This run uses the ASAP7 PDK with modified .lib files. The gates' delay, capacitance and power values were changed, so the results differ from those of the original ASAP7. The other PDK files (.lef, .gds, wire RC) are unchanged.

--- config.mk ---
export PLATFORM = asap7
export DESIGN_NAME = pipe_stage_reg
export DESIGN_NICKNAME = d
export VERILOG_FILES = /design/src/rtl/cpu_pipe_pkg.sv /design/src/rtl/pipe_fwd_slot.sv /design/src/rtl/pipe_stage_reg.sv
export SDC_FILE = /design/constraint.sdc
export NUM_CORES = 1
export LEC_CHECK = 0
export BC_NLDM_LIB_FILES = /design/modified/asap7sc7p5t_AO_RVT_FF_nldm_211120.lib /design/modified/asap7sc7p5t_INVBUF_RVT_FF_nldm_220122.lib /design/modified/asap7sc7p5t_OA_RVT_FF_nldm_211120.lib /design/modified/asap7sc7p5t_SIMPLE_RVT_FF_nldm_211120.lib /design/modified/asap7sc7p5t_SEQ_RVT_FF_nldm_220123.lib
export BUFFER_PORTS_ARGS = -buffer_cell BUFx2_ASAP7_75t_R
export CAP_MARGIN = 10
export CORE_ASPECT_RATIO = 1.2
export CORE_UTILIZATION = 30
export CORNER = BC
export DETAILED_ROUTE_END_ITERATION = 10
export HOLD_SLACK_MARGIN = 3.0
export SLEW_MARGIN = 40
export SYNTH_ARGS = -nofsm -noshare
export SYNTH_HDL_FRONTEND = slang
export SYNTH_HIERARCHICAL = 1
export SYNTH_MINIMUM_KEEP_SIZE = 0
export SYNTH_SLANG_ARGS = --single-unit
--- constraint.sdc ---
# times in ps, capacitances in fF
create_clock -name clk -period 230 [get_ports clk]
set_input_delay 46 -clock clk [delete_from_list [all_inputs] [get_ports clk]]
set_output_delay 46 -clock clk [all_outputs]
set_load 0.5 [all_outputs]
--- src/rtl/cpu_pipe_pkg.sv ---
// Shared definitions for the 5-stage MIPS pipeline: exception codes, reset PC
// and the per-edge action decode used by every inter-stage register.
package cpu_pipe_pkg;

  localparam int EXC_W = 5;
  typedef logic [EXC_W-1:0] exc_t;

  // Code 0 means "no exception", so the interrupt gets a private code instead of ExcCode 0.
  localparam exc_t EXC_NONE = 5'd0;
  localparam exc_t EXC_ADEL = 5'd4;
  localparam exc_t EXC_ADES = 5'd5;
  localparam exc_t EXC_SYS  = 5'd8;
  localparam exc_t EXC_BP   = 5'd9;
  localparam exc_t EXC_RI   = 5'd10;
  localparam exc_t EXC_OV   = 5'd12;
  localparam exc_t EXC_INT  = 5'd31;

  localparam logic [31:0] RESET_PC = 32'h0000_3004;

  typedef enum logic [1:0] {
    ACT_LOAD   = 2'd0,
    ACT_HOLD   = 2'd1,
    ACT_BUBBLE = 2'd2,
    ACT_FLUSH  = 2'd3
  } stage_act_e;

  function automatic stage_act_e stage_action(input logic flush, input logic hold,
                                              input logic stall, input logic bubble_mode);
    stage_act_e act;
    if (flush) begin
      act = ACT_FLUSH;
    end else if (hold) begin
      act = ACT_HOLD;
    end else if (stall) begin
      act = bubble_mode ? ACT_BUBBLE : ACT_HOLD;
    end else begin
      act = ACT_LOAD;
    end
    return act;
  endfunction

endpackage

--- src/rtl/pipe_fwd_slot.sv ---
// One forwarding channel (5-bit register address + 32-bit data) of a pipeline
// register, with clear, hold and load.
module pipe_fwd_slot (
  input  logic        clk,
  input  logic        reset,
  input  logic        clr_i,
  input  logic        hold_i,
  input  logic [4:0]  addr_i,
  input  logic [31:0] data_i,
  output logic [4:0]  addr_o,
  output logic [31:0] data_o
);

  logic [4:0]  addr_q, addr_d;
  logic [31:0] data_q, data_d;

  // Next-state selection: clear wins over hold, hold wins over load.
  always_comb begin
    addr_d = addr_q;
    data_d = data_q;
    if (clr_i) begin
      addr_d = 5'd0;
      data_d = 32'd0;
    end else if (hold_i) begin
      addr_d = addr_q;
      data_d = data_q;
    end else begin
      addr_d = addr_i;
      data_d = data_i;
    end
  end

  // Channel state register.
  always_ff @(posedge clk) begin
    if (reset) begin
      addr_q <= 5'd0;
      data_q <= 32'd0;
    end else begin
      addr_q <= addr_d;
      data_q <= data_d;
    end
  end

  assign addr_o = addr_q;
  assign data_o = data_q;

endmodule

--- src/rtl/pipe_stage_reg.sv ---
// Inter-stage pipeline register with exception merge, flush/redirect, hold,
// hazard stall (hold or bubble) and a saturating bubble counter.
module pipe_stage_reg
  import cpu_pipe_pkg::*;
#(
  parameter int                DATA_W          = 96,
  parameter int                PC_W            = 32,
  parameter int                EXC_W           = cpu_pipe_pkg::EXC_W,
  parameter int                FWD_CH          = 1,
  parameter logic [PC_W-1:0]   RESET_PC        = cpu_pipe_pkg::RESET_PC,
  parameter int                BUBBLE_ON_STALL = 1,
  parameter int                CNT_W           = 16
) (
  input  logic                  clk,
  input  logic                  reset,
  input  logic                  flush_i,
  input  logic [PC_W-1:0]       flush_pc_i,
  input  logic                  hold_i,
  input  logic                  stall_i,
  input  logic                  in_valid_i,
  input  logic [PC_W-1:0]       in_pc_i,
  input  logic                  in_bd_i,
  input  logic [EXC_W-1:0]      in_exc_up_i,
  input  logic [EXC_W-1:0]      in_exc_local_i,
  input  logic [DATA_W-1:0]     in_data_i,
  input  logic [5*FWD_CH-1:0]   in_fwd_addr_i,
  input  logic [32*FWD_CH-1:0]  in_fwd_data_i,
  input  logic                  cnt_clr_i,
  output logic                  out_valid_o,
  output logic [PC_W-1:0]       out_pc_o,
  output logic                  out_bd_o,
  output logic [EXC_W-1:0]      out_exc_o,
  output logic [DATA_W-1:0]     out_data_o,
  output logic [5*FWD_CH-1:0]   out_fwd_addr_o,
  output logic [32*FWD_CH-1:0]  out_fwd_data_o,
  output logic [CNT_W-1:0]      bubble_cnt_o
);

  localparam logic BUBBLE_MODE = (BUBBLE_ON_STALL != 0);

  stage_act_e act_s;
  logic       fwd_clr_s;
  logic       fwd_hold_s;

  logic              valid_q, valid_d;
  logic [PC_W-1:0]   pc_q,    pc_d;
  logic              bd_q,    bd_d;
  logic [EXC_W-1:0]  exc_q,   exc_d;
  logic [DATA_W-1:0] data_q,  data_d;
  logic [CNT_W-1:0]  cnt_q,   cnt_d;

  assign act_s      = stage_action(flush_i, hold_i, stall_i, BUBBLE_MODE);
  // An invalid upstream slot must not leave stale forwarding info behind.
  assign fwd_clr_s  = (act_s == ACT_FLUSH) || (act_s == ACT_BUBBLE) ||
                      ((act_s == ACT_LOAD) && !in_valid_i);
  assign fwd_hold_s = (act_s == ACT_HOLD);

  for (genvar k = 0; k < FWD_CH; k++) begin : g_fwd
    pipe_fwd_slot u_slot (
      .clk    (clk),
      .reset  (reset),
      .clr_i  (fwd_clr_s),
      .hold_i (fwd_hold_s),
      .addr_i (in_fwd_addr_i[5*k +: 5]),
      .data_i (in_fwd_data_i[32*k +: 32]),
      .addr_o (out_fwd_addr_o[5*k +: 5]),
      .data_o (out_fwd_data_o[32*k +: 32])
    );
  end

  // Stage field next-state; a bubble keeps pc/bd so it still carries a usable EPC.
  always_comb begin
    valid_d = valid_q;
    pc_d    = pc_q;
    bd_d    = bd_q;
    exc_d   = exc_q;
    data_d  = data_q;
    case (act_s)
      ACT_FLUSH: begin
        valid_d = 1'b0;
        pc_d    = flush_pc_i;
        bd_d    = 1'b0;
        exc_d   = {EXC_W{1'b0}};
        data_d  = {DATA_W{1'b0}};
      end
      ACT_HOLD: begin
        valid_d = valid_q;
      end
      ACT_BUBBLE: begin
        valid_d = 1'b0;
        exc_d   = {EXC_W{1'b0}};
        data_d  = {DATA_W{1'b0}};
      end
      ACT_LOAD: begin
        valid_d = in_valid_i;
        pc_d    = in_pc_i;
        bd_d    = in_bd_i;
        if (in_valid_i) begin
          exc_d  = (in_exc_up_i != {EXC_W{1'b0}}) ? in_exc_up_i : in_exc_local_i;
          data_d = in_data_i;
        end else begin
          exc_d  = {EXC_W{1'b0}};
          data_d = {DATA_W{1'b0}};
        end
      end
      default: begin
        valid_d = valid_q;
      end
    endcase
  end

  // Bubble counter: clear beats increment; saturates instead of wrapping.
  always_comb begin
    cnt_d = cnt_q;
    if (cnt_clr_i) begin
      cnt_d = {CNT_W{1'b0}};
    end else if ((act_s == ACT_BUBBLE) && (cnt_q != {CNT_W{1'b1}})) begin
      cnt_d = cnt_q + CNT_W'(1);
    end else begin
      cnt_d = cnt_q;
    end
  end

  // Stage and counter registers.
  always_ff @(posedge clk) begin
    if (reset) begin
      valid_q <= 1'b0;
      pc_q    <= RESET_PC;
      bd_q    <= 1'b0;
      exc_q   <= {EXC_W{1'b0}};
      data_q  <= {DATA_W{1'b0}};
      cnt_q   <= {CNT_W{1'b0}};
    end else begin
      valid_q <= valid_d;
      pc_q    <= pc_d;
      bd_q    <= bd_d;
      exc_q   <= exc_d;
      data_q  <= data_d;
      cnt_q   <= cnt_d;
    end
  end

  assign out_valid_o  = valid_q;
  assign out_pc_o     = pc_q;
  assign out_bd_o     = bd_q;
  assign out_exc_o    = exc_q;
  assign out_data_o   = data_q;
  assign bubble_cnt_o = cnt_q;

endmodule
--- asap7_excerpts/config.mk ---
# From asap7/config.mk (excerpt)
# A value set with ?= is a default, which the design's own settings replace.
export DONT_USE_CELLS          = *x1p*_ASAP7* *xp*_ASAP7*
export DONT_USE_CELLS          += SDF* ICG*
export PLACE_DENSITY ?= 0.60
export MIN_ROUTING_LAYER       ?= M2
export MIN_CLK_ROUTING_LAYER   ?= M4
export MAX_ROUTING_LAYER       ?= M7
--- asap7_excerpts/tech.lef ---
# From asap7/lef/asap7_tech_1x_201209.lef (excerpt)
LAYER M2
  TYPE ROUTING ;
  DIRECTION HORIZONTAL ;
  WIDTH 0.018 ;
  PITCH 0.045 0.036 ;
END M2
LAYER M3
  TYPE ROUTING ;
  DIRECTION VERTICAL ;
  PITCH 0.036 ;
  WIDTH 0.018 ;
END M3
LAYER M4
  TYPE ROUTING ;
  DIRECTION HORIZONTAL ;
  PITCH 0.048 ;
  WIDTH 0.024 ;
END M4
LAYER M5
  TYPE ROUTING ;
  DIRECTION VERTICAL ;
  PITCH 0.048 ;
  WIDTH 0.024 ;
END M5
LAYER M6
  TYPE ROUTING ;
  DIRECTION HORIZONTAL ;
  PITCH 0.064 ;
  WIDTH 0.032 ;
END M6
LAYER M7
  TYPE ROUTING ;
  DIRECTION VERTICAL ;
  PITCH 0.064 ;
  WIDTH 0.032 ;
  TYPE ROUTING ;
  DIRECTION VERTICAL ;
END M7
# From asap7/lef/asap7sc7p5t_28_R_1x_220121a.lef (excerpt)
SITE asap7sc7p5t
  CLASS CORE ;
  SIZE 0.054 BY 0.270 ;
END asap7sc7p5t
--- asap7_excerpts/setRC.tcl ---
# From asap7/setRC.tcl (excerpt)
# Resistance in kohm and capacitance in fF, per um of wire. Final timing uses extracted values instead.
set_layer_rc -layer M2 -resistance 4.62311E-02 -capacitance 1.84542E-01
set_layer_rc -layer M3 -resistance 3.63251E-02 -capacitance 1.53955E-01
set_layer_rc -layer M4 -resistance 2.03083E-02 -capacitance 1.89434E-01
set_layer_rc -layer M5 -resistance 1.93005E-02 -capacitance 1.71593E-01
set_layer_rc -layer M6 -resistance 1.18619E-02 -capacitance 1.76146E-01
set_layer_rc -layer M7 -resistance 1.25311E-02 -capacitance 1.47030E-01
set_wire_rc -signal -resistance 3.23151E-02 -capacitance 1.73323E-01
set_wire_rc -clock -resistance 5.13971E-02 -capacitance 1.44549E-01
--- asap7_excerpts/modified/cells.lib ---
/* modified .lib: these are not the original PDK's values */
/* Excerpt of the modified library that the flow read. It holds, for a selection of cell families,
   the type with the most total area after synthesis (run 1). Some cells of the worst setup path
   after layout (run 1) are included. Some of that path's arcs have their delay table, with only the
   index points near the path's slews and loads. Further tables are examples, with their first few
   index points only. Units and nominal conditions, the same in each file, are given once.
   Everything else is left out. */
/* /design/modified/asap7sc7p5t_AO_RVT_FF_nldm_211120.lib (modified) */
library (asap7sc7p5t_AO_RVT_FF_nldm_211120) {
  delay_model : table_lookup;
  capacitive_load_unit (1,ff);
  leakage_power_unit : "1pW";
  time_unit : "1ps";
  voltage_unit : "1V";
  nom_voltage : 0.77;
  lu_table_template (delay_template_7x7_x1) {
    variable_1 : input_net_transition;
    variable_2 : total_output_net_capacitance;
  }
  power_lut_template (power_template_7x7_x1) {
    variable_1 : input_transition_time;
    variable_2 : total_output_net_capacitance;
  }
  cell (AO32x1_ASAP7_75t_R) {
    area : 0.11664;
    leakage_power () {
      value : 64.0289;
    }
    pin (Y) {
      direction : output;
      function : "(A1 * A2 * A3) + (B1 * B2)";
      timing () {
        related_pin : "A1";
        timing_sense : positive_unate;
        timing_type : combinational;
        cell_rise (delay_template_7x7_x1) {
          index_1 ("5, 10");
          index_2 ("0.72, 1.44");
          values ( \
            "13.4943, 15.6479", \
            "14.5839, 16.7328" \
          );
        }
      }
      internal_power () {
        related_pin : "B2";
        when : "(!A1 * !A2 * !A3 * B1)";
        rise_power (power_template_7x7_x1) {
          index_1 ("5, 10, 20");
          index_2 ("0.72, 1.44, 2.88");
          values ( \
            "0.111909, 0.11598, 0.1206", \
            "0.108725, 0.112511, 0.117096", \
            "0.10561, 0.10699, 0.112202" \
          );
        }
      }
    }
    pin (A1) {
      direction : input;
      capacitance : 0.644882;
    }
    pin (A2) {
      direction : input;
      capacitance : 0.544895;
    }
    pin (A3) {
      direction : input;
      capacitance : 0.60024;
    }
    pin (B1) {
      direction : input;
      capacitance : 0.563654;
    }
    pin (B2) {
      direction : input;
      capacitance : 0.513983;
    }
  }
}
/* /design/modified/asap7sc7p5t_INVBUF_RVT_FF_nldm_220122.lib (modified) */
library (asap7sc7p5t_INVBUF_RVT_FF_nldm_211120) {
  lu_table_template (delay_template_7x7_x1) {
    variable_1 : input_net_transition;
    variable_2 : total_output_net_capacitance;
  }
  cell (BUFx2_ASAP7_75t_R) {
    area : 0.0729;
    leakage_power () {
      value : 98.2858;
    }
    pin (Y) {
      direction : output;
      function : "A";
      timing () {
        related_pin : "A";
        timing_sense : positive_unate;
        timing_type : combinational;
        cell_fall (delay_template_7x7_x1) {
          index_1 ("10, 20, 40");
          index_2 ("1.44, 2.88");
          values ( \
            "11.5754, 13.2787", \
            "13.9821, 15.6921", \
            "17.6431, 19.4527" \
          );
        }
      }
    }
    pin (A) {
      direction : input;
      capacitance : 0.582812;
    }
  }
  cell (INVx1_ASAP7_75t_R) {
    area : 0.04374;
    leakage_power () {
      value : 41.0964;
    }
    pin (Y) {
      direction : output;
      function : "!A";
      timing () {
        related_pin : "A";
        timing_sense : negative_unate;
        timing_type : combinational;
        cell_fall (delay_template_7x7_x1) {
          index_1 ("40, 80, 160");
          index_2 ("0.72, 1.44");
          values ( \
            "7.38731, 10.2832", \
            "9.16882, 13.0548", \
            "11.0946, 16.2779" \
          );
        }
      }
    }
    pin (A) {
      direction : input;
      capacitance : 0.950365;
    }
  }
}
/* /design/modified/asap7sc7p5t_OA_RVT_FF_nldm_211120.lib (modified) */
library (asap7sc7p5t_OA_RVT_FF_nldm_211120) {
  lu_table_template (delay_template_7x7_x1) {
    variable_1 : input_net_transition;
    variable_2 : total_output_net_capacitance;
  }
  cell (OA211x2_ASAP7_75t_R) {
    area : 0.11664;
    leakage_power () {
      value : 85.6986;
    }
    pin (Y) {
      direction : output;
      function : "(A1 * B * C) + (A2 * B * C)";
      timing () {
        related_pin : "A1";
        timing_sense : positive_unate;
        timing_type : combinational;
        cell_rise (delay_template_7x7_x1) {
          index_1 ("5, 10");
          index_2 ("1.44, 2.88, 5.76");
          values ( \
            "9.29232, 10.6769, 12.9636", \
            "9.97378, 11.3124, 13.6102" \
          );
        }
      }
    }
    pin (A1) {
      direction : input;
      capacitance : 0.519519;
    }
    pin (A2) {
      direction : input;
      capacitance : 0.547602;
    }
    pin (B) {
      direction : input;
      capacitance : 0.419536;
    }
    pin (C) {
      direction : input;
      capacitance : 0.429371;
    }
  }
}
/* /design/modified/asap7sc7p5t_SIMPLE_RVT_FF_nldm_211120.lib (modified) */
library (asap7sc7p5t_SIMPLE_RVT_FF_nldm_250407) {
  lu_table_template (delay_template_7x7) {
    variable_1 : input_net_transition;
    variable_2 : total_output_net_capacitance;
  }
  power_lut_template (power_template_7x7) {
    variable_1 : input_transition_time;
    variable_2 : total_output_net_capacitance;
  }
  cell (AND2x2_ASAP7_75t_R) {
    area : 0.08748;
    cell_leakage_power : 100.528;
    leakage_power () {
      value : 100.528;
    }
    pin (Y) {
      direction : output;
      function : "(A * B)";
      timing () {
        related_pin : "A";
        timing_sense : positive_unate;
        timing_type : combinational;
        cell_rise (delay_template_7x7) {
          index_1 ("5, 10, 20");
          index_2 ("1.44, 2.88, 5.76");
          values ( \
            "8.94248, 10.4737, 13.1151", \
            "9.53936, 11.0691, 13.707", \
            "10.6046, 12.1425, 14.7882" \
          );
        }
      }
      internal_power () {
        related_pin : "B";
        rise_power (power_template_7x7) {
          index_1 ("5, 10");
          index_2 ("1.44, 2.88, 5.76");
          values ( \
            "0.600573, 0.620628, 0.639932", \
            "0.591492, 0.609022, 0.630278" \
          );
        }
      }
    }
    pin (A) {
      direction : input;
      capacitance : 0.74084;
    }
    pin (B) {
      direction : input;
      capacitance : 0.755884;
    }
  }
  cell (NAND2x1_ASAP7_75t_R) {
    area : 0.08748;
    cell_leakage_power : 73.753;
    leakage_power () {
      value : 73.753;
    }
    pin (Y) {
      direction : output;
      function : "(!A) + (!B)";
      timing () {
        related_pin : "A";
        timing_sense : negative_unate;
        timing_type : combinational;
        cell_rise (delay_template_7x7) {
          index_1 ("5, 10, 20");
          index_2 ("0.72, 1.44");
          values ( \
            "6.51415, 8.19605", \
            "7.89094, 9.58289", \
            "10.3272, 12.3404" \
          );
        }
      }
    }
    pin (A) {
      direction : input;
      capacitance : 1.07898;
    }
    pin (B) {
      direction : input;
      capacitance : 1.08055;
    }
  }
  cell (NOR2x1_ASAP7_75t_R) {
    area : 0.08748;
    cell_leakage_power : 52.2951;
    leakage_power () {
      value : 52.2951;
    }
    pin (Y) {
      direction : output;
      function : "(!A * !B)";
      timing () {
        related_pin : "A";
        timing_sense : negative_unate;
        timing_type : combinational;
        cell_rise (delay_template_7x7) {
          index_1 ("5, 10, 20");
          index_2 ("0.72, 1.44");
          values ( \
            "4.87375, 6.23068", \
            "5.74918, 7.14942", \
            "6.87701, 8.54648" \
          );
        }
      }
    }
    pin (A) {
      direction : input;
      capacitance : 1.14391;
    }
    pin (B) {
      direction : input;
      capacitance : 1.1594;
    }
  }
  cell (OR2x2_ASAP7_75t_R) {
    area : 0.08748;
    cell_leakage_power : 130.295;
    leakage_power () {
      value : 130.295;
    }
    pin (Y) {
      direction : output;
      function : "(A) + (B)";
      timing () {
        related_pin : "A";
        timing_sense : positive_unate;
        timing_type : combinational;
        cell_rise (delay_template_7x7) {
          index_1 ("5, 10");
          index_2 ("1.44, 2.88, 5.76");
          values ( \
            "9.85575, 11.4809, 14.3459", \
            "10.9326, 12.5536, 15.4238" \
          );
        }
      }
    }
    pin (A) {
      direction : input;
      capacitance : 0.729131;
    }
    pin (B) {
      direction : input;
      capacitance : 0.726493;
    }
  }
  cell (XNOR2x2_ASAP7_75t_R) {
    area : 0.16038;
    cell_leakage_power : 174.432;
    leakage_power () {
      value : 174.432;
    }
    pin (Y) {
      direction : output;
      function : "(A * B) + (!A * !B)";
      timing () {
        related_pin : "A";
        timing_sense : non_unate;
        timing_type : combinational;
        cell_rise (delay_template_7x7) {
          index_1 ("5, 10");
          index_2 ("1.44, 2.88");
          values ( \
            "14.3074, 15.8719", \
            "15.1046, 16.6728" \
          );
        }
      }
    }
    pin (A) {
      direction : input;
      capacitance : 1.52596;
    }
    pin (B) {
      direction : input;
      capacitance : 1.43022;
    }
  }
}
/* /design/modified/asap7sc7p5t_SEQ_RVT_FF_nldm_220123.lib (modified) */
library (asap7sc7p5t_SEQ_RVT_FF_nldm_220123) {
  lu_table_template (delay_template_7x7) {
    variable_1 : input_net_transition;
    variable_2 : total_output_net_capacitance;
  }
  power_lut_template (passive_power_template_7x1) {
    variable_1 : input_transition_time;
  }
  cell (DFFHQNx1_ASAP7_75t_R) {
    area : 0.2916;
    leakage_power () {
      value : 137.135;
    }
    pin (QN) {
      direction : output;
      function : "IQN";
      timing () {
        related_pin : "CLK";
        timing_sense : non_unate;
        timing_type : rising_edge;
        cell_rise (delay_template_7x7) {
          index_1 ("5, 10, 20");
          index_2 ("5.76, 11.52, 23.04");
          values ( \
            "41.8361, 54.7623, 79.3914", \
            "43.0995, 56.0364, 80.6562", \
            "45.1889, 58.1141, 82.7415" \
          );
        }
      }
    }
    pin (CLK) {
      direction : input;
      capacitance : 0.579431;
      internal_power () {
        when : "(!D * !QN)";
        fall_power (passive_power_template_7x1) {
          index_1 ("5, 10");
          values ( \
            "0.576651, 0.571996" \
          );
        }
      }
    }
    pin (D) {
      direction : input;
      capacitance : 0.689698;
    }
    ff (IQN,IQNN) {
      clocked_on : "CLK";
      next_state : "!D";
    }
  }
}
The following results are with the modified .lib, not the original.
# Use of the excerpt's cells after synthesis (run 1)
[synth_cells_by_type]
columns = ["cell_type", "n", "total_area_um2"]
rows = [
  ["DFFHQNx1", 188, 54.821],
  ["AO32x1", 125, 14.580],
  ["AND2x2", 103, 9.010],
  ["INVx1", 194, 8.486],
  ["BUFx2", 65, 4.738],
  ["OA211x2", 36, 4.199],
  ["NOR2x1", 36, 3.149],
  ["OR2x2", 34, 2.974],
  ["NAND2x1", 10, 0.875],
  ["XNOR2x2", 4, 0.642],
  ["other types (17)", 103, 11.824],
  ["all cells", 898, 115.299],
]

# Worst setup path after layout (run 1), arc by arc
# Loads are pin plus wire capacitance. Wire resistance can move a delay away from a plain table lookup.
[layout_path_start]
path_kind = "flip-flop to output port"
launch_clk_at_ps = 47.7
[layout_arcs]
columns = ["cell_type", "pins", "edges", "wire_delay_in_ps", "in_slew_ps", "output_load_fF", "cell_delay_ps"]
rows = [
  ["DFFHQNx1", "CLK to QN", "rise to rise", 0.0, 10.4, 7.26, 46.0],
  ["INVx1", "A to Y", "rise to fall", 1.3, 42.9, 0.86, 8.1],
  ["BUFx2", "A to Y", "fall to fall", 0.1, 10.3, 0.89, 11.0],
]
[layout_path_end]
arrival_ps = 114.1
required_ps = 184.0
path_slack_ps = 69.9

The following results are with the modified .lib, not the original.
==> results of run 1 <==
cell type report:
type	count	area (um2)
tap	158	4.61
multi-input combinational	445	46.0
sequential	188	54.8
fill	1914	227
inverter	194	8.51
timing repair buffer	425	31.7
clock inverter	6	0.510
clock buffer	26	6.63
routing by layer:
layer  up-vias  track usage  wire length [um]
M6           0            0                 0
M7           -            0                 0
M4         280       0.0437               419
M5           0       0.0542               323
M2        4955        0.167              1130
M1        3750            -                 -
M3         696        0.154              1460
layout by cell type, fill, tap and decap left out:
cell type,synthesis,routed
NAND2x1,10,10
NOR2x1,36,36
OR2x4,7,7
OR3x1,4,4
BUFx2,65,405
AOI211x1,1,1
INVx5,0,3
BUFx4f,0,4
AO221x1,3,3
AO21x1,7,7
INVx1,194,192
OR4x2,5,5
INVx2,0,4
BUFx8,0,1
BUFx3,1,17
OA211x2,36,36
AO32x1,125,125
OA21x2,30,30
AND2x2,103,103
INVx4,0,1
OAI21x1,6,6
BUFx6f,1,6
DFFHQNx1,188,188
OR5x1,2,2
XNOR2x2,4,4
AND3x1,9,9
OR4x1,6,6
BUFx16f,0,18
OR2x2,34,34
OAI22x1,5,5
NOR3x1,1,1
AOI21x1,11,11
synth_stat cells, drive strengths merged:
library cell,n,share of area
INV,194,0.074
DFFHQN,188,0.48
AO32,125,0.13
AND2,103,0.078
BUF,71,0.052
OR2,41,0.033
NOR2,36,0.027
OA211,36,0.036
OA21,30,0.027
AOI21,11,0.011
OR4,11,0.010
NAND2,10,0.0076
AND3,9,0.0068
AO21,7,0.0053
OAI21,6,0.0061
OAI22,5,0.0063
OR3,4,0.0030
XNOR2,4,0.0056
AO221,3,0.0038
OR5,2,0.0020
AOI211,1,0.0015
NOR3,1,0.0014
worst max-delay path, cell delays in order (launching register included):
cell	delay (ps)
DFFHQNx1	46
INVx1	8
BUFx2	11
state kept, by name (all words and copies together), names as in the netlist:
name,flops
out_bd_o,1
out_exc_o,5
out_pc_o,32
out_data_o,96
out_valid_o,1
bubble_cnt_o,16
g_fwd.u_slot/addr_o,5
g_fwd.u_slot/data_o,32
where the power goes:
group	leakage, nW	internal (mW)	switching [mW]
sequential	28.0	1.01	0.0186
combinational	63.4	0.162	0.152
clock	7.82	0.867	0.573
metrics by stage:
step / cell area [um2] / util / cells / setup WS (ps) / hold slack (ps)
2_1_floorplan: 115 / - / 898 / 56.6 / 25.4
3_3_place_gp: 146 / 0.383 / 1410 / 37.2 / 26.0
3_5_place_dp: 146 / 0.383 / 1410 / 34.7 / 26.3
4_1_cts: 153 / 0.402 / 1442 / 67.9 / 5.52
5_1_grt: 153 / 0.402 / 1442 / 65.6 / 6.44
6_report: 153 / 0.402 / 1442 / 69.9 / 8.56
logic make-up after synthesis:
| group | share of synthesized area |
|---|---|
| simple gates | 0.170 |
| xor+xnor | 0.00556 |
| compound gates | 0.224 |
| buf+inv | 0.126 |
| flops | 0.475 |
how the worst max path moves through the flow:
stage / slack (ps) / cells past startpoint / endpoint
4_1_cts: 68 / 2 / bubble_cnt_o[4]
3_3_place_gp: 37 / 7 / bubble_cnt_o[11]$_SDFFE_PP0P_
2_1_floorplan: 57 / 8 / g_fwd[0].u_slot/data_o[2]$_SDFFE_PP0N_
6_report: 70 / 2 / bubble_cnt_o[9]
3_5_place_dp: 35 / 7 / bubble_cnt_o[11]$_SDFFE_PP0P_
5_1_grt: 66 / 2 / bubble_cnt_o[9]
==> flow_summary.ini, run 1 <==
[worst_setup_path]
worstRegToRegCells = 5
path_max_fanout = 6
critical_path_class = flop to output pin
ff2ff_setup_slack_ps = 77
critPathArrivalTime_ps = 114
crit_path_start_kind = flop
cp-startpoint = bubble_cnt_o[9]$_SDFFE_PP0P_
r2r_end = bubble_cnt_o[2]$_SDFFE_PP0P_
cp-end-kind = output pin
r2r-start = bubble_cnt_o[9]$_SDFFE_PP0P_
required_ps = 184

[logic_synthesis]
yosysUniqueCellTypes = 27
syn_area_um2 = 115
avgSynthCellArea_um2 = 0.128
synthCells = 898
yosysWarningCount = 33
ys_seq_elements = 188
syn_nets = 1113
yosysSeqAreaShare = 0.475

[die]
pin_count = 403
die_h_um = 23.5
core_area_um2 = 380
placementRows = 79
die_w_um = 19.9
start_util = 0.303
fp.dieArea_um2 = 467

[timing]
rsz0062_at_grt = no
hold_viol = 0
setup_viol = 0
fin_crit_sh = 0.696
maxSlewHeadroom = 0.693
fmax_mhz = 6240
period_minus_slack_ps = 160
setup_tns_ps = 0
worst_slew_pin_slew_ps = 98.3
timing.final.max_slew_violations = 0
fin_worst_skew_ps = 5.31

[power_and_ir_drop]
vdd_drop_max_mv = 9.56
power_density_nw_per_um2 = 18200
finalPower_mw = 2.78
p_leak_nw = 99.2

[run]
maxCapViolations = 0

[finish]
area_growth_pct = 32.5
diodes = 0
nets = 1486
layout-drive-gt1-share = 0.528

[clock_tree]
clk_pin_slew_ps = 10
h-tree-depth = 4
ctsResizeCount = 0
clock-sinks = 188
cts_buffer_depth = 2
holdBufCountCts = 0
cts_tree = done
clk_latency_ps = 49
cts_buffers = 17
cts_root_buf = BUFx8
postCtsSetupRepairBufs = 0

[place]
place.gp.congestion = 0.576
io_buffers = 402
hpwl_um = 2510

[hold_path]
hold_path_depth = 3
holdPathEnd = out_exc_o[1]$_SDFFE_PP0P_
hp-start = in_exc_up_i[1]
hold_path_class = input pin to flop

[detailed_routing]
first_pass_iters = 4
routed_via_density = 6.71
wl_per_cell_um = 2.31
drc = 0
vias = 9681
drt_iter0_drc = 271
wl_um = 3330
antenna_left = 0

[grt]
grt_max_degree = 87
track_usage = 0.0841
grt_pass1_wl_um = 4880
grt_pass1_vias = 9157
overflow = 0

[status]
status = complete, no violations
(Power assumes the default switching activity.)
==> run 2, diff against run 1 <==
==> constraint.sdc (replaced) <==
# times in ps, capacitances in fF
create_clock -name clk -period 150 [get_ports clk]
set_input_delay 30 -clock clk [delete_from_list [all_inputs] [get_ports clk]]
set_output_delay 30 -clock clk [all_outputs]
set_load 0.5 [all_outputs]
The following results are with the modified .lib, not the original.
==> run 2 against run 1 <==
Sequential power grew 53%. Clock power grew 58%. Global-route usage grew 0.44 points. Total power grew 62%. Non-clock buffer count grew 267. Final cell count grew 19%. Hold slack lost 2.2 ps. Clock skew is essentially flat. Critical path type unchanged. Largest power group unchanged.
==> flow_summary.ini, run 2 (synthesis results as in run 1) <==
[status]
status = complete, no violations

[worst_setup_path]
critical_path_class = flop to output pin
crit_path_start_kind = flop
path_max_fanout = 4
critPathArrivalTime_ps = 111
cp-end-kind = output pin
required_ps = 120

[die]
fp.dieArea_um2 = 467
pin_count = 403
start_util = 0.303
die_w_um = 19.9
placementRows = 79
die_h_um = 23.5
core_area_um2 = 380

[timing]
fin_crit_sh = 0.941
setup_viol = 0
maxSlewHeadroom = 0.785
hold_viol = 0
timing.final.max_slew_violations = 0
worst_slew_pin_slew_ps = 68.7
fmax_mhz = 7090
setup_tns_ps = 0
fin_worst_skew_ps = 5.29
period_minus_slack_ps = 141
setup_ws_ps = 8.89
rsz0062_at_grt = no

[clock_tree]
cts_buffer_depth = 2
cts_root_buf = BUFx8
clock-sinks = 188
clk_pin_slew_ps = 9
ctsResizeCount = 0
cts_tree = done
clk_latency_ps = 48
h-tree-depth = 4
cts_buffers = 17

[place]
dp_slack_ps = 3.88
hpwl_um = 2590
placed_cells = 1440
place_area_um2 = 149
io_buffers = 402
place.gp.congestion = 0.565

[finish]
diodes = 0
final_cell_mix = 640 x BUFx2, 190 x INVx1, 188 x DFFHQNx1
area_growth_pct = 50.5
layout-drive-gt1-share = 0.611
stdcell_area_um2 = 174
nets = 1753
largest_reg_flops = 96
layout.cells.non_filler = 1709
layout_commonest_cell = BUFx2
fin_util = 0.457

[detailed_routing]
wl_um = 3470
routed_via_density = 6.35
drt_iter0_drc = 204
vias = 10859
first_pass_iters = 4
wl_per_cell_um = 2.03
drc = 0
antenna_left = 0

[power_and_ir_drop]
power_density_nw_per_um2 = 26000
p_leak_nw = 116
vdd_drop_max_mv = 12.1

[grt]
grt_pass1_vias = 10435
grt_max_degree = 36
overflow = 0
grt_pass1_wl_um = 5260
track_usage = 0.0885

[hold_path]
hold_path_class = input pin to flop

[run]
maxCapViolations = 0
## run 2: path summary, 6_finish.rpt
kind	start	endpoint	slack, ps	depth (start not counted)
worst min-delay path	flush_pc_i[2]	out_pc_o[2]$_SDFFE_PP1P_	6	3
worst max-delay path	bubble_cnt_o[4]$_SDFFE_PP0P_	bubble_cnt_o[4]	9	3
worst max register to register	bubble_cnt_o[7]$_SDFFE_PP0P_	bubble_cnt_o[11]$_SDFFE_PP0P_	13	5
worst min register to register	bubble_cnt_o[15]$_SDFFE_PP0P_	bubble_cnt_o[15]$_SDFFE_PP0P_	33	1
## run 2: layer usage
layer  wire length (um)  GRT usage  part of all wire  up-vias
M1                    -          -                 -     4284
M2                 1190      0.179              0.34     5549
M3                 1650      0.176              0.47      764
M4                  378     0.0372              0.11      260
M5                  260     0.0428             0.075        2
M6                    0          0                 0        0
M7                    0          0                 0        -
## run 2: what timing repair did
action,CTS,global route
setup buffers,0,0
hold buffers,215,22
hold endpoints to repair,165,22
## run 2: power by group
group	internal, mW	leakage, nW	switching (mW)
clock network	1.36	8.14	0.913
logic	0.378	80.2	0.276
registers	1.55	28.0	0.0282
## run 2: area by class of cell
type | count | area [um2]
tap | 158 | 4.61
inverter | 194 | 8.54
sequential | 188 | 54.8
timing repair buffer | 692 | 52.3
multi-input combinational | 445 | 46.0
clock buffer | 23 | 6.58
clock inverter | 9 | 0.773
fill | 1870 | 207
## run 2: per-stage QoR
stage,power [mW],hold WS [ps]
2_1_floorplan,1.89,25.4
3_3_place_gp,2.12,26.2
3_5_place_dp,2.12,26.1
4_1_cts,4.53,3.18
5_1_grt,4.62,3.08
6_report,4.50,6.37
## run 2: worst max-delay path: stages (launching register included)
cell	delay, ps
DFFHQNx1	32
BUFx3	14
INVx1	7
BUFx2	11
==> run 3, diff against run 2 <==
--- a/config.mk
+++ b/config.mk
@@ -16,6 +16,4 @@
 export SLEW_MARGIN = 40
 export SYNTH_ARGS = -nofsm -noshare
 export SYNTH_HDL_FRONTEND = slang
-export SYNTH_HIERARCHICAL = 1
-export SYNTH_MINIMUM_KEEP_SIZE = 0
 export SYNTH_SLANG_ARGS = --single-unit
The following results are with the modified .lib, not the original.
==> run 3 against run 2 <==
Sequential power hardly changed. Register-to-register slack better by 4 ps. Clock skew is 0.23 ps lower. Total power is 4.9% higher. Hold slack worse by 0.051 ps. Final cell count is 5.1% higher. Count of clock-buffer cells in the layout is 1 higher. Cell area is 3.4% higher. First-iteration DRC count is 16% higher. Non-clock buffer count is 15 lower. Critical path type unchanged. Largest power group unchanged.
==> flow_summary.ini, run 3 <==
[logic_synthesis]
synthCells = 1001
synth_top_flop_cell = DFFHQNx1
yosysWarningCount = 1
synth.largest_area_cell = DFFHQNx1
synth_top_area_frac = 0.453
yosysSeqAreaShare = 0.453
yosys-top-cells-area = DFFHQNx1 45%, AO21x1 10%, AND2x2 9.2%, AND3x1 7.2%, INVx1 6.9%
syn_area_um2 = 121
yosysMostFrequentCell = INVx1
yosysUniqueCellTypes = 30
syn_nets = 1216
avgSynthCellArea_um2 = 0.121
yosys-top-cells-count = 191 x INVx1, 188 x DFFHQNx1, 143 x AO21x1, 128 x AND2x2, 100 x AND3x1
async_reset_ff_frac = 0
ys_seq_elements = 188

[timing]
hold_viol = 0
fin_crit_sh = 0.951
fmax_mhz = 7010
worst_slew_pin_slew_ps = 53.5
fin_worst_skew_ps = 5.06
setup_viol = 0
whs_ps = 6.32
setup_tns_ps = 0
setup_ws_ps = 7.32
timing.final.max_slew_violations = 0
rsz0062_at_grt = no
period_minus_slack_ps = 143
maxSlewHeadroom = 0.833

[detailed_routing]
vias = 11325
drc = 0
wl_per_cell_um = 2.03
routed.top_layer = M5
wl_um = 3650
wl_m2_um = 1310
wl_m4_um = 412
routed_via_density = 6.31
drt_iter0_drc = 236
first_pass_iters = 4
antenna_left = 0
m3WireLength_um = 1680

[power_and_ir_drop]
power_frac_comb = 0.170
finalPower_mw = 4.73
p_sw_mw = 1.28
power_density_nw_per_um2 = 26400
vdd_drop_max_mv = 11.5
p_leak_nw = 116
switching_share = 0.271
p_int_mw = 3.44
power.share.clock = 0.493
seqPwrFrac = 0.337

[finish]
nets = 1836
final_cell_mix = 625 x BUFx2, 191 x INVx1, 187 x DFFHQNx1
diodes = 0
layout-drive-gt1-share = 0.567
stdcell_area_um2 = 179
area_growth_pct = 48.1
largest_reg_flops = 96
fin_util = 0.448
layout.cells.non_filler = 1796
layout_commonest_cell = BUFx2

[die]
die_w_um = 20.3
die_h_um = 24.0
pin_count = 403
fp.dieArea_um2 = 488
start_util = 0.302
placementRows = 81
core_area_um2 = 400

[place]
dp_slack_ps = 13.3
place.gp.congestion = 0.580
hpwl_um = 2710
placed_cells = 1541
io_buffers = 402
place_area_um2 = 155

[run]
maxCapViolations = 0

[hold_path]
hold_path_class = input pin to flop
hp-start = in_data_i[89]

[worst_setup_path]
cp-end-kind = output pin
path_max_fanout = 5
required_ps = 120
critical_path_class = flop to output pin
critPathArrivalTime_ps = 113
cp-startpoint = bubble_cnt_o[13]$_SDFFE_PP0P_
r2r-start = bubble_cnt_o[7]$_SDFFE_PP0P_
crit_path_start_kind = flop

[clock_tree]
clock-sinks = 188
cts_buffer_depth = 2
cts_root_buf = BUFx8
clk_latency_ps = 48
h-tree-depth = 4
clk_pin_slew_ps = 12
cts_buffers = 17
cts_tree = done

[grt]
overflow = 0
grt_max_degree = 38
track_usage = 0.0903
grt_pass1_vias = 10894
grt_pass1_wl_um = 5670

[status]
status = complete, no violations
-- run 3: cell types whose count changed after synthesis, moves of 5 or more --
cell,previous run,this run
NOR2x1,36,9
OR2x2,34,6
AND3x1,9,100
NAND2x1,10,5
OR2x4,7,0
AND2x2,103,128
OA211x2,36,45
AO21x1,7,143
BUFx2,65,74
AO32x1,125,30
-- run 3: area by class of cell --
class,instances,area (um2)
clock inverter,8,0.671
multi-input combinational,544,52.2
inverter,193,8.47
sequential,188,54.8
tap,162,4.72
fill,1981,221
clock buffer,24,6.94
timing repair buffer,677,51.5
-- run 3: final timing paths --
path | slack [ps] | cells past startpoint | endpoint
hold / removal | 6 | 4 | out_data_o[89]$_SDFFE_PP0P_
hold reg to reg | 35 | 2 | g_fwd[0].u_slot.data_o[9]$_SDFFE_PP0N_
setup / recovery | 7 | 2 | bubble_cnt_o[13]
setup reg to reg | 17 | 5 | bubble_cnt_o[11]$_SDFFE_PP0P_
-- run 3: logic make-up after synthesis --
| group | Yosys count | synth area share |
|---|---|---|
| flip-flops | 188 | 0.453 |
| AO/OA/AOI/OAI | 275 | 0.233 |
| AND/OR/NAND/NOR | 269 | 0.198 |
| buffers and inverters | 269 | 0.117 |
-- run 3: power by group through the flow --
stage,combinational [mW],clock [mW],sequential (mW)
2_1_floorplan,0.380,0,1.63
3_5_place_dp,0.665,0,1.63
6_report,0.806,2.33,1.59
5_1_grt,0.843,2.42,1.59
3_3_place_gp,0.664,0,1.63
4_1_cts,0.808,2.36,1.59
-- run 3: metal layers --
metal / vias to the layer above / GRT usage
M6: 0 / 0
M5: 0 / 0.0429
M3: 800 / 0.176
M2: 5739 / 0.190
M4: 268 / 0.0349
M1: 4518 / -
M7: - / 0
-- run 3: worst max-delay path, stage by stage, from the launching register on --
cell      delay (ps)
DFFHQNx1          42
INVx1             10
BUFx2             12
-- run 3: repair_timing --
action | CTS | global route
gates resized for setup | 0 | 1
hold endpoints to repair | 176 | 0
setup buffers | 0 | 0
endpoints found under the setup margin | 0 | 1
hold buffers | 223 | 0
